File: config.mk
export PLATFORM = ihp-sg13g2
export DESIGN_NAME = alu_sequencer
export DESIGN_NICKNAME = d
export VERILOG_FILES = /design/src/rtl/alu_sequencer.sv
export SDC_FILE = /design/constraint.sdc
export NUM_CORES = 1
export LEC_CHECK = 0
export BUFFER_PORTS_ARGS = -buffer_cell sg13g2_buf_2
export CAP_MARGIN = 20
export CORE_UTILIZATION = 60
export CTS_CLUSTER_SIZE = 8
export DETAILED_ROUTE_END_ITERATION = 8
export PLACE_DENSITY = 0.87
export SYNTH_ARGS = -nofsm -noshare
export SYNTH_HDL_FRONTEND = slang
export SYNTH_SLANG_ARGS = --single-unit
File: constraint.sdc
create_clock -name clk -period 3.5 [get_ports clk]
set_input_delay 0.7 -clock clk [delete_from_list [all_inputs] [get_ports clk]]
set_output_delay 0.7 -clock clk [all_outputs]
set_load 0.05 [all_outputs]
File: src/rtl/alu_sequencer.sv
// Command sequencer in front of a combinational ALU: queues commands, drives registered
// operands for SETTLE cycles, captures a held response and maintains a chaining accumulator.
module alu_sequencer #(
  parameter int DEPTH  = 4,
  parameter int SETTLE = 2
) (
  input  logic        clk,
  input  logic        rst_n,
  input  logic        cmd_valid,
  output logic        cmd_ready,
  input  logic [3:0]  cmd_op,
  input  logic [15:0] cmd_a,
  input  logic [15:0] cmd_b,
  input  logic        cmd_use_acc,
  output logic        rsp_valid,
  input  logic        rsp_ready,
  output logic [31:0] rsp_result,
  output logic [1:0]  rsp_err,
  output logic [3:0]  rsp_op,
  output logic [15:0] alu_a,
  output logic [15:0] alu_b,
  output logic [3:0]  alu_op,
  input  logic [31:0] alu_result,
  input  logic [1:0]  alu_err,
  output logic        busy,
  output logic [31:0] acc
);

  // Handshakes: a transfer happens on a rising edge where valid && ready; the
  // offering side holds its payload stable until then. cmd_ready depends only on
  // the FIFO count, and rsp_* hold steady while rsp_valid && !rsp_ready.

  localparam logic [1:0] S_IDLE   = 2'd0;
  localparam logic [1:0] S_SETTLE = 2'd1;
  localparam logic [1:0] S_RESP   = 2'd2;

  localparam int AW = $clog2(DEPTH);
  localparam int CW = (SETTLE > 1) ? $clog2(SETTLE) : 1;

  logic [1:0]    state;
  logic [CW-1:0] cnt;

  logic [3:0]    q_op     [DEPTH];
  logic [15:0]   q_a      [DEPTH];
  logic [15:0]   q_b      [DEPTH];
  logic          q_use_acc[DEPTH];
  logic [AW-1:0] wr_ptr;
  logic [AW-1:0] rd_ptr;
  logic [AW:0]   count;

  logic          fifo_empty;
  logic          fifo_full;
  logic          push;
  logic          load;
  logic [3:0]    head_op;
  logic [15:0]   head_a;
  logic [15:0]   head_b;
  logic          head_use_acc;
  logic          head_legal;
  logic [1:0]    cap_err;

  assign fifo_empty   = (count == '0);
  assign fifo_full    = (count == (AW+1)'(DEPTH));
  assign cmd_ready    = !fifo_full;
  assign push         = cmd_valid && cmd_ready;
  assign head_op      = q_op[rd_ptr];
  assign head_a       = q_a[rd_ptr];
  assign head_b       = q_b[rd_ptr];
  assign head_use_acc = q_use_acc[rd_ptr];
  assign head_legal   = (head_op <= 4'd4);
  // A load both pops the FIFO and starts the next command, from IDLE or straight out of RESP.
  assign load         = !fifo_empty && ((state == S_IDLE) || ((state == S_RESP) && rsp_ready));
  assign busy         = (state != S_IDLE) || !fifo_empty;

  // Division by zero is flagged here even if the ALU itself does not report it.
  assign cap_err = {alu_err[1] | (((alu_op == 4'd3) || (alu_op == 4'd4)) && (alu_b == 16'd0)),
                    alu_err[0]};

  always_ff @(posedge clk) begin
    if (push) begin
      q_op[wr_ptr]      <= cmd_op;
      q_a[wr_ptr]       <= cmd_a;
      q_b[wr_ptr]       <= cmd_b;
      q_use_acc[wr_ptr] <= cmd_use_acc;
    end
  end

  always_ff @(posedge clk or negedge rst_n) begin
    if (!rst_n) begin
      wr_ptr <= '0;
      rd_ptr <= '0;
      count  <= '0;
    end else begin
      if (push) wr_ptr <= wr_ptr + AW'(1);
      if (load) rd_ptr <= rd_ptr + AW'(1);
      case ({push, load})
        2'b10:   count <= count + (AW+1)'(1);
        2'b01:   count <= count - (AW+1)'(1);
        default: count <= count;
      endcase
    end
  end

  always_ff @(posedge clk or negedge rst_n) begin
    if (!rst_n) begin
      state      <= S_IDLE;
      cnt        <= '0;
      alu_a      <= '0;
      alu_b      <= '0;
      alu_op     <= '0;
      rsp_valid  <= 1'b0;
      rsp_result <= '0;
      rsp_err    <= '0;
      rsp_op     <= '0;
      acc        <= '0;
    end else if (load) begin
      if (head_legal) begin
        alu_op    <= head_op;
        alu_b     <= head_b;
        alu_a     <= head_use_acc ? acc[15:0] : head_a;
        cnt       <= CW'(SETTLE - 1);
        rsp_valid <= 1'b0;
        state     <= S_SETTLE;
      end else begin
        // Illegal opcodes never reach the ALU; the operand registers keep their values.
        rsp_result <= '0;
        rsp_err    <= 2'b11;
        rsp_op     <= head_op;
        rsp_valid  <= 1'b1;
        state      <= S_RESP;
      end
    end else begin
      case (state)
        S_IDLE: ;
        S_SETTLE: begin
          if (cnt != '0) begin
            cnt <= cnt - CW'(1);
          end else begin
            rsp_result <= alu_result;
            rsp_op     <= alu_op;
            rsp_err    <= cap_err;
            rsp_valid  <= 1'b1;
            if (cap_err == 2'b00) acc <= alu_result;
            state      <= S_RESP;
          end
        end
        S_RESP: begin
          if (rsp_ready) begin
            rsp_valid <= 1'b0;
            state     <= S_IDLE;
          end
        end
        default: state <= S_IDLE;
      endcase
    end
  end

endmodule

Yosys cells after proc, flatten, opt, wreduce, memory -nomap -nowiden
Memories as Yosys holds them, arrays and structs flattened. A register that Yosys moved wholly into a read port is not among the register bits.
Index checks and enable logic that the tools add are counted.
{"block": "word_totals", "output_inout_bits": 109, "mem_bits_rw": 148, "regBits": 101, "n_memories": 4}
{"block": "classes", "n_lt_le_gt_ge": 1, "n_bitwise": 3, "n_eq_ne": 13, "reduce_logical": 24, "n_addsub": 5, "muxes": 30}
{"name": "q_a", "words": 4, "width": 16, "rd": 1, "rd_clocked_by_memory_dff": 0, "write_ports": 1, "line": "44", "text": "logic [15:0] q_a [DEPTH];"}
{"name": "q_b", "words": 4, "width": 16, "rd": 1, "rd_clocked_by_memory_dff": 1, "write_ports": 1, "line": "45", "text": "logic [15:0] q_b [DEPTH];"}
{"name": "q_op", "words": 4, "width": 4, "rd": 1, "rd_clocked_by_memory_dff": 0, "write_ports": 1, "line": "43", "text": "logic [3:0] q_op [DEPTH];"}
{"name": "q_use_acc", "words": 4, "width": 1, "rd": 1, "rd_clocked_by_memory_dff": 0, "write_ports": 1, "line": "46", "text": "logic q_use_acc[DEPTH];"}
{"operator": "32-bit two-way mux", "n": 4}
{"operator": "16-bit logical NOT", "n": 1}
{"operator": "16-bit two-way mux", "n": 1}
{"operator": "2-bit two-way mux", "n": 8}
{"operator": "4-bit two-way mux", "n": 4}
{"operator": "1-bit two-way mux", "n": 10}
{"operator": "3-bit AND reduction", "n": 3}
{"operator": "3-bit != test (second input constant)", "n": 2}
{"operator": "2-bit case mux with 3 select lines", "n": 1}
{"operator": "3-bit case mux with 2 select lines", "n": 1}
{"operator": "2-bit nonzero test", "n": 3}
{"operator": "2-bit by 1-bit adder with 2-bit output (second input constant)", "n": 2}
{"operator": "2-bit by 1-bit == test with 1-bit output (second input constant)", "n": 2}
{"operator": "2-bit == test (second input constant)", "n": 2}
{"operator": "4-bit by 2-bit == test with 1-bit output (second input constant)", "n": 1}
{"operator": "4-bit by 3-bit == test with 1-bit output (second input constant)", "n": 1}
{"operator": "4-bit by 3-bit <= comparator with 1-bit output (second input constant)", "n": 1}
{"operator": "1-bit logical AND", "n": 4}
{"operator": "2-bit logical NOT", "n": 2}
{"operator": "2-bit by 1-bit != test with 1-bit output (second input constant)", "n": 2}
{"operator": "2-bit != test (second input constant)", "n": 2}
{"operator": "2-bit AND reduction", "n": 2}
{"operator": "4-bit AND reduction", "n": 1}
{"operator": "3-bit by 1-bit adder with 3-bit output (second input constant)", "n": 1}
{"operator": "10 further kinds", "n": 15}

Logic depth before layout (Yosys ltp)
Gate-level depths: netlist of the first run.
{"block": "logic_depth", "ltp_word": 7, "mapped_depth": 10, "ltp_nobuf": 5}

Worst setup path before layout of the first run
No wires, ideal clock.
{"block": "synth_timing", "path_kind": "input port to flip-flop", "start": "in rsp_ready", "end": "reg rsp_result[13]", "arrival_ns": 1.573, "path_slack_ns": 1.809, "path_stages": 8, "setup_time_ns": 0.118, "path_cell_list": "nand2b_1 -> and3_2 -> buf_1 -> a221oi_1 -> buf_4 -> buf_8 -> a22oi_1 -> inv_1"}
{"block": "synth_between", "elab_chain_cells": 5}
{"element": "start, declared", "line": "16", "text": "input logic rsp_ready,"}
{"element": "1-bit logical AND *", "line": "72", "text": "assign load = !fifo_empty && ((state == S_IDLE) || ((state == S_RESP) && rsp_ready));"}
{"element": "1-bit logical OR *", "line": "72"}
{"element": "1-bit logical AND *", "line": "72"}
{"element": "2-bit != test (no source line), or another cell as far along"}
{"element": "3-bit AND reduction (no source line)"}
{"element": "end signal, assigned", "line": "139", "text": "rsp_result <= alu_result;"}
{"element": "end, declared", "line": "17", "text": "output logic [31:0] rsp_result,"}
Every way passes the cells marked *; elsewhere a longest branch is shown, timed or not.
A chain may end at the register's enable or synchronous reset.

Worst setup path after layout of the first run
{"block": "layout_timing", "start": "reg rd_ptr[0]", "end": "reg rsp_result[4]"}
{"block": "layout_between", "elab_chain_cells": 4}
{"element": "start, declared", "line": "48", "text": "logic [AW-1:0] rd_ptr;"}
{"element": "start signal, assigned", "line": "95", "text": "if (load) rd_ptr <= rd_ptr + AW'(1);"}
{"element": "memory read 4 x 4 bit"}
{"element": "4-bit by 3-bit <= comparator with 1-bit output", "line": "70", "text": "assign head_legal = (head_op <= 4'd4);"}
{"element": "2-bit != test (no source line)"}
{"element": "3-bit AND reduction (no source line)"}
No other way between the ends.

==> impl_metrics.tcl, run 1 <==
set metrics [dict create \
    clock_latency_ps 310 \
    htree_levels 3 \
    maxSlewHeadroom 0.7427 \
    drv_fanout 0 \
    start_kind "register" \
    clockBufferDepth 3 \
    crit_path_end_kind "register" \
    cp-startpoint "rd_ptr[0]$_DFFE_PN0P_" \
    cts_root_buf "buf_8" \
    synth-main-ff-cell "dfrbpq_1" \
    holdBufCountCts 0 \
    cp.required_ps 3690 \
    crit_end "rsp_result[4]$_DFFE_PN0P_" \
    cts.sinks 265 \
    cts_resized 0 \
    route.metal4.wl_um 400 \
    hp-class "reg -> reg" \
    synth_seq_cells 265 \
    clk_pin_slew_ps 30 \
    post-route-period-util 0.6645 \
    n_antenna_cell 0 \
    fin_setup_tns_ps 0 \
    r2r_end "rsp_result[4]$_DFFE_PN0P_" \
    fin_nets 1221 \
    yosysSeqAreaShare 0.6323 \
    drt_wl_total_um 36930 \
    grt_pass1_wl_um 56370 \
    fill_cells 1206 \
    core.rowCount 48 \
    wl_metal3_um 16900 \
    hpwlAfterDp_um 27700 \
    pin_count 184 \
    synth_area_sq_um 20530 \
    worstMarginPinSlew_ps 645.3 \
    grt_overflow 0 \
    worstSetupPathType "reg -> reg" \
    cts_setup_buffers 0 \
    well_tap_count 0 \
    fmax_mhz 430.0 \
    portBuffers 183 \
    dpl_cell_area_sq_um 23290 \
    syn_to_final_growth_pct 23.54 \
    dieArea_sq_um 48390 \
    crit_fanout 8 \
    outcome "completed" \
    routedWlPerCell_um 32.06 \
    final-setup-viol-count 0 \
    routabilityCongestion 0.4881 \
    track_usage 0.1013 \
    synthCells 742 \
    die_h_um 220.0 \
    ys_warn_count 1 \
    coreArea_sq_um 33440 \
    grt_setup_unrepaired "no" \
    maxCapViolCount 0 \
    leakagePower_nw 730.7 \
    cts_tree "built" \
    r2r_start "rd_ptr[0]$_DFFE_PN0P_" \
    antenna_found_initial 0 \
    r2r_cells 7 \
    dr.first_iter.drc_count 281 \
    ys_types 31 \
    metal2_length_um 19580 \
    drive_gt1_frac 0.2066 \
    fin_area_sq_um 25370 \
    vias_per_cell 5.927 \
    floorplan.initialDensity 0.6139 \
    die_w_um 220.0 \
    ant_nets 0 \
    first_pass_iters 4 \
    min_period_ps 2326 \
    max-vdd-ir-drop_uv 8785 \
    finalMaxSlewViolations 0 \
    vias 6828 \
    regToRegSetupSlack_ps 1170 \
    grt_start_max_net_pins 9 \
    fin_util 0.7585 \
    p_per_area_nw_per_um2 556.2 \
    grt_pass1_vias 7504 \
    cts_buffers 43 \
    drc 0 \
    avgSynthCellArea_sq_um 27.67 \
    worstPathArrival_ps 2510 \
    fin_worst_skew_ps 7.794 \
    hold_violations 0 \
]
how the worst min path moves through the flow:
stage	from	to	slack, ps	cells past startpoint
after floorplan	wr_ptr[0]$_DFFE_PN0P_	wr_ptr[0]$_DFFE_PN0P_	280	1
after global placement	rsp_err[0]$_DFFE_PN0P_	rsp_err[0]$_DFFE_PN0P_	270	2
after detailed placement	rsp_err[0]$_DFFE_PN0P_	rsp_err[0]$_DFFE_PN0P_	280	2
after CTS	rsp_err[0]$_DFFE_PN0P_	rsp_err[0]$_DFFE_PN0P_	290	2
after global routing	alu_op[3]$_DFFE_PN0P_	alu_op[3]$_DFFE_PN0P_	310	1
final	alu_op[3]$_DFFE_PN0P_	alu_op[3]$_DFFE_PN0P_	290	1
synth_stat cells, types with 2 or more instances:
cell | n | share of area
dfrbpq_1 | 265 | 0.63
nor2_1 | 10 | 0.0035
a221oi_1 | 5 | 0.0035
nand2_1 | 9 | 0.0032
nand3_1 | 6 | 0.0027
buf_2 | 22 | 0.0097
xor2_1 | 2 | 0.0014
a22oi_1 | 36 | 0.019
mux2_1 | 231 | 0.20
buf_1 | 10 | 0.0035
nand3b_1 | 2 | 0.0012
a21oi_1 | 3 | 0.0013
buf_8 | 4 | 0.0046
nor4_1 | 3 | 0.0016
mux4_1 | 37 | 0.069
and2_1 | 2 | 0.00088
or2_1 | 2 | 0.00088
buf_4 | 11 | 0.0078
inv_1 | 49 | 0.013
o21ai_1 | 7 | 0.0031
nor3_1 | 5 | 0.0022
nand2b_1 | 7 | 0.0031
nor2b_1 | 2 | 0.00088
xnor2_1 | 5 | 0.0035
layout make-up:
| type | count | area [sq um] | area share |
|---|---|---|---|
| timing repair buffer | 259 | 2215 | 0.08734 |
| clock inverter | 1 | 5.443 | 0.0002146 |
| inverter | 49 | 266.7 | 0.01052 |
| multi-input combinational | 380 | 6750 | 0.2661 |
| tie | 148 | 1074 | 0.04235 |
| clock buffer | 50 | 2072 | 0.08169 |
| sequential | 265 | 12980 | 0.5118 |
flip-flops by register name (all words and copies together) (netlist names), 2 cells and up:
signal      flops
alu_b          16
alu_a          16
q_op           16
count           3
rd_ptr          2
state           2
wr_ptr          2
acc            32
q_a            64
rsp_err         2
alu_op          4
q_b            64
q_use_acc       4
rsp_op          4
rsp_result     32
where the power goes:
group	total, mW	switching (mW)	internal (mW)
Sequential	6.82	0.604	6.22
Clock	2.78	0.900	1.88
Combinational	4.51	2.33	2.17
Total	14.1	3.84	10.3
layout by cell type (no fill, tap or decap), types with 2 or more instances in the layout:
cell,instances
a21oi_1,3
a221oi_1,5
a22oi_1,36
and2_1,2
buf_1,74
buf_16,41
buf_2,185
buf_8,9
dfrbpq_1,265
inv_1,50
mux2_1,231
mux4_1,37
nand2_1,9
nand2b_1,7
nand3_1,6
nand3b_1,2
nor2_1,10
nor2b_1,2
nor3_1,5
nor4_1,3
o21ai_1,7
or2_1,2
tiehi,148
xnor2_1,5
xor2_1,2
cell families after synthesis:
group                  after synthesis  share of synthesized area
flip-flops                         265                     0.6323
XOR/XNOR                             7                   0.004949
other                                1                  0.0003535
AO/OA/AOI/OAI                       51                    0.02698
AND/OR/NAND/NOR                     54                    0.02395
buffers and inverters               96                    0.03862
multiplexers                       268                     0.2728
per-layer routing:
| metal | vias up | global-route usage | part of all wire |
|---|---|---|---|
| Metal5 | - | 0 | 0.0013 |
| Metal3 | 68 | 0.1658 | 0.46 |
| Metal4 | 2 | 0 | 0.011 |
| Metal1 | 3605 | - | - |
| Metal2 | 3153 | 0.2472 | 0.53 |
metrics by stage:
| step | hold WS (ps) | instances | total power, mW | setup slack, ps |
|---|---|---|---|---|
| 6_report | 290.7 | 1152 | 14.11 | 1174 |
| 3_5_place_dp | 277.1 | 1101 | 11.33 | 1214 |
| 2_1_floorplan | 281.5 | 889 | 10.13 | 1809 |
| 3_3_place_gp | 273.3 | 1101 | 11.20 | 1293 |
| 4_1_cts | 290.8 | 1152 | 14.15 | 1225 |
| 5_1_grt | 307.5 | 1152 | 14.65 | 1039 |
critical path, cell delays in order (launching register included):
cell and delay (ps):
dfrbpq_1 280, buf_1 380, mux4_1 400, and4_1 150, a221oi_1 530, buf_1 310
a22oi_1 120, inv_1 40
Power figures use the tool's default switching activity.
==> run 2, diff against run 1 <==
--- a/config.mk
+++ b/config.mk
@@ -7,10 +7,10 @@
 export LEC_CHECK = 0
 export BUFFER_PORTS_ARGS = -buffer_cell sg13g2_buf_2
 export CAP_MARGIN = 20
-export CORE_UTILIZATION = 60
+export CORE_UTILIZATION = 51
 export CTS_CLUSTER_SIZE = 8
 export DETAILED_ROUTE_END_ITERATION = 8
-export PLACE_DENSITY = 0.87
+export PLACE_DENSITY = 0.78
 export SYNTH_ARGS = -nofsm -noshare
 export SYNTH_HDL_FRONTEND = slang
 export SYNTH_SLANG_ARGS = --single-unit
==> constraint.sdc (replaced) <==
create_clock -name clk -period 2.06 [get_ports clk]
set_input_delay 0.412 -clock clk [delete_from_list [all_inputs] [get_ports clk]]
set_output_delay 0.412 -clock clk [all_outputs]
set_load 0.05 [all_outputs]
==> impl_metrics.tcl, run 2 (synthesis results as in run 1) <==
set metrics [dict create \
    n_antenna_cell 0 \
    grt_pass1_wl_um 55700 \
    worstSetupPathType "reg -> reg" \
    pin_count 184 \
    r2r_cells 5 \
    clk_pin_slew_ps 20 \
    min_path_cells 1 \
    grt_start_max_net_pins 9 \
    hold_violations 0 \
    die_h_um 235.6 \
    top_regs "q_a x64, q_b x64" \
    cts_root_buf "buf_8" \
    maxCapViolCount 0 \
    crit_fanout 8 \
    fin_nets 1236 \
    r2r_end "alu_a[7]$_DFFE_PN0P_" \
    finalMaxSlewViolations 0 \
    dieArea_sq_um 55530 \
    post-route-period-util 0.8108 \
    grt_pass1_vias 7529 \
    multi_input_area_sq_um 6750 \
    fin_util 0.6497 \
    well_tap_count 0 \
    slowest_stage "buf_1" \
    fin_worst_skew_ps 7.198 \
    hold_ws_ps 283.7 \
    metal2_length_um 18920 \
    maxSlewHeadroom 0.8585 \
    cts_setup_buffers 0 \
    cts_buffers 43 \
    drt_wl_total_um 36770 \
    cp.required_ps 2240 \
    leakagePower_nw 1075 \
    cts.sinks 265 \
    cp-startpoint "rd_ptr[0]$_DFFE_PN0P_" \
    final_cell_mix "dfrbpq_1 (265), mux2_1 (231), buf_2 (189)" \
    fin_setup_tns_ps 0 \
    cts_tree "built" \
    drc 0 \
    htree_levels 3 \
    hpwlAfterDp_um 28590 \
    grt_setup_unrepaired "no" \
    r2r_start "rd_ptr[0]$_DFFE_PN0P_" \
    clockBufferDepth 3 \
    max-vdd-ir-drop_uv 15070 \
    die_w_um 235.6 \
    min_period_ps 1670 \
    routedWlPerCell_um 31.51 \
    worstMarginPinSlew_ps 354.8 \
    ant_nets 0 \
    seqCellArea_sq_um 12980 \
    core.rowCount 52 \
    final-setup-viol-count 0 \
    vias 6738 \
    place_ws_ps 327.5 \
    route.metal4.wl_um 126 \
    syn_to_final_growth_pct 24.49 \
    vias_per_cell 5.774 \
    setup_slack_ps 389.7 \
    critPathMaxStageDelay_ps 340 \
    fill_cells 1714 \
    wl_metal3_um 17720 \
    worstPathArrival_ps 1850 \
    p_per_area_nw_per_um2 940.3 \
    portBuffers 183 \
    hold_path.startpoint "alu_op[3]$_DFFE_PN0P_" \
    antenna_found_initial 0 \
    outcome "completed" \
    track_usage 0.08678 \
    floorplan.initialDensity 0.5219 \
    critical_path.cell_chain "buf_1, buf_1, mux4_1, mux2_1, mux2_1" \
    crit_path_end_kind "register" \
    dr.first_iter.drc_count 282 \
    min_to "alu_op[3]$_DFFE_PN0P_" \
    coreArea_sq_um 39340 \
    first_pass_iters 4 \
    fin_total_pwr_mw 24.03 \
    drv_fanout 0 \
    clock_latency_ps 300 \
    hp-class "reg -> reg" \
    fmax_mhz 598.7 \
    cts_resized 0 \
    grt_overflow 0 \
    drive_gt1_frac 0.2134 \
    routabilityCongestion 0.4846 \
    start_kind "register" \
    mostFrequentLayoutCell "dfrbpq_1" \
    regToRegSetupSlack_ps 390 \
    holdBufCountCts 0 \
]
run 2: stage by stage:
stage	area, sq um	std cells
after floorplan	21600	889
after global placement	23480	1116
after detailed placement	23480	1116
after CTS	25560	1167
after global routing	25560	1167
final	25560	1167
run 2: layer usage:
metal   track usage  share of wire
Metal5            0        0.00016
Metal2       0.2037           0.51
Metal3       0.1483           0.48
Metal4            0         0.0034
run 2: worst max-delay path by stage:
stage                                      end  slack, ps  depth (start not counted)
finish                    alu_a[7]$_DFFE_PN0P_        390                          5
global route                acc[9]$_DFFE_PN0P_        290                          6
CTS                       alu_a[7]$_DFFE_PN0P_        370                          5
detailed placement        q_a[1][11]$_DFFE_PP_        330                          7
global placement           q_a[0][7]$_DFFE_PP_        350                          8
floorplan           rsp_result[13]$_DFFE_PN0P_        660                          8
run 2: power by group:
| group | internal, mW | switching, mW | total [mW] |
|---|---|---|---|
| clock | 3.20 | 1.52 | 4.72 |
| sequential | 10.6 | 1.01 | 11.6 |
| combinational | 3.82 | 3.92 | 7.74 |
| total | 17.6 | 6.45 | 24.0 |
run 2: layout make-up:
cell class / count / share of cell area
Sequential cell: 265 / 0.5079
Multi-Input combinational cell: 380 / 0.2641
Timing Repair Buffer: 274 / 0.09427
Inverter: 49 / 0.01044
Tie cell: 148 / 0.04202
Clock buffer: 50 / 0.08107
Clock inverter: 1 / 0.0002130
run 2: worst max-delay path, delay by kind of cell (launching register included):
| family | cells | cell delay, ps |
|---|---|---|
| buffers and inverters | 2 | 660 |
| muxes | 3 | 560 |
| DFF | 1 | 330 |
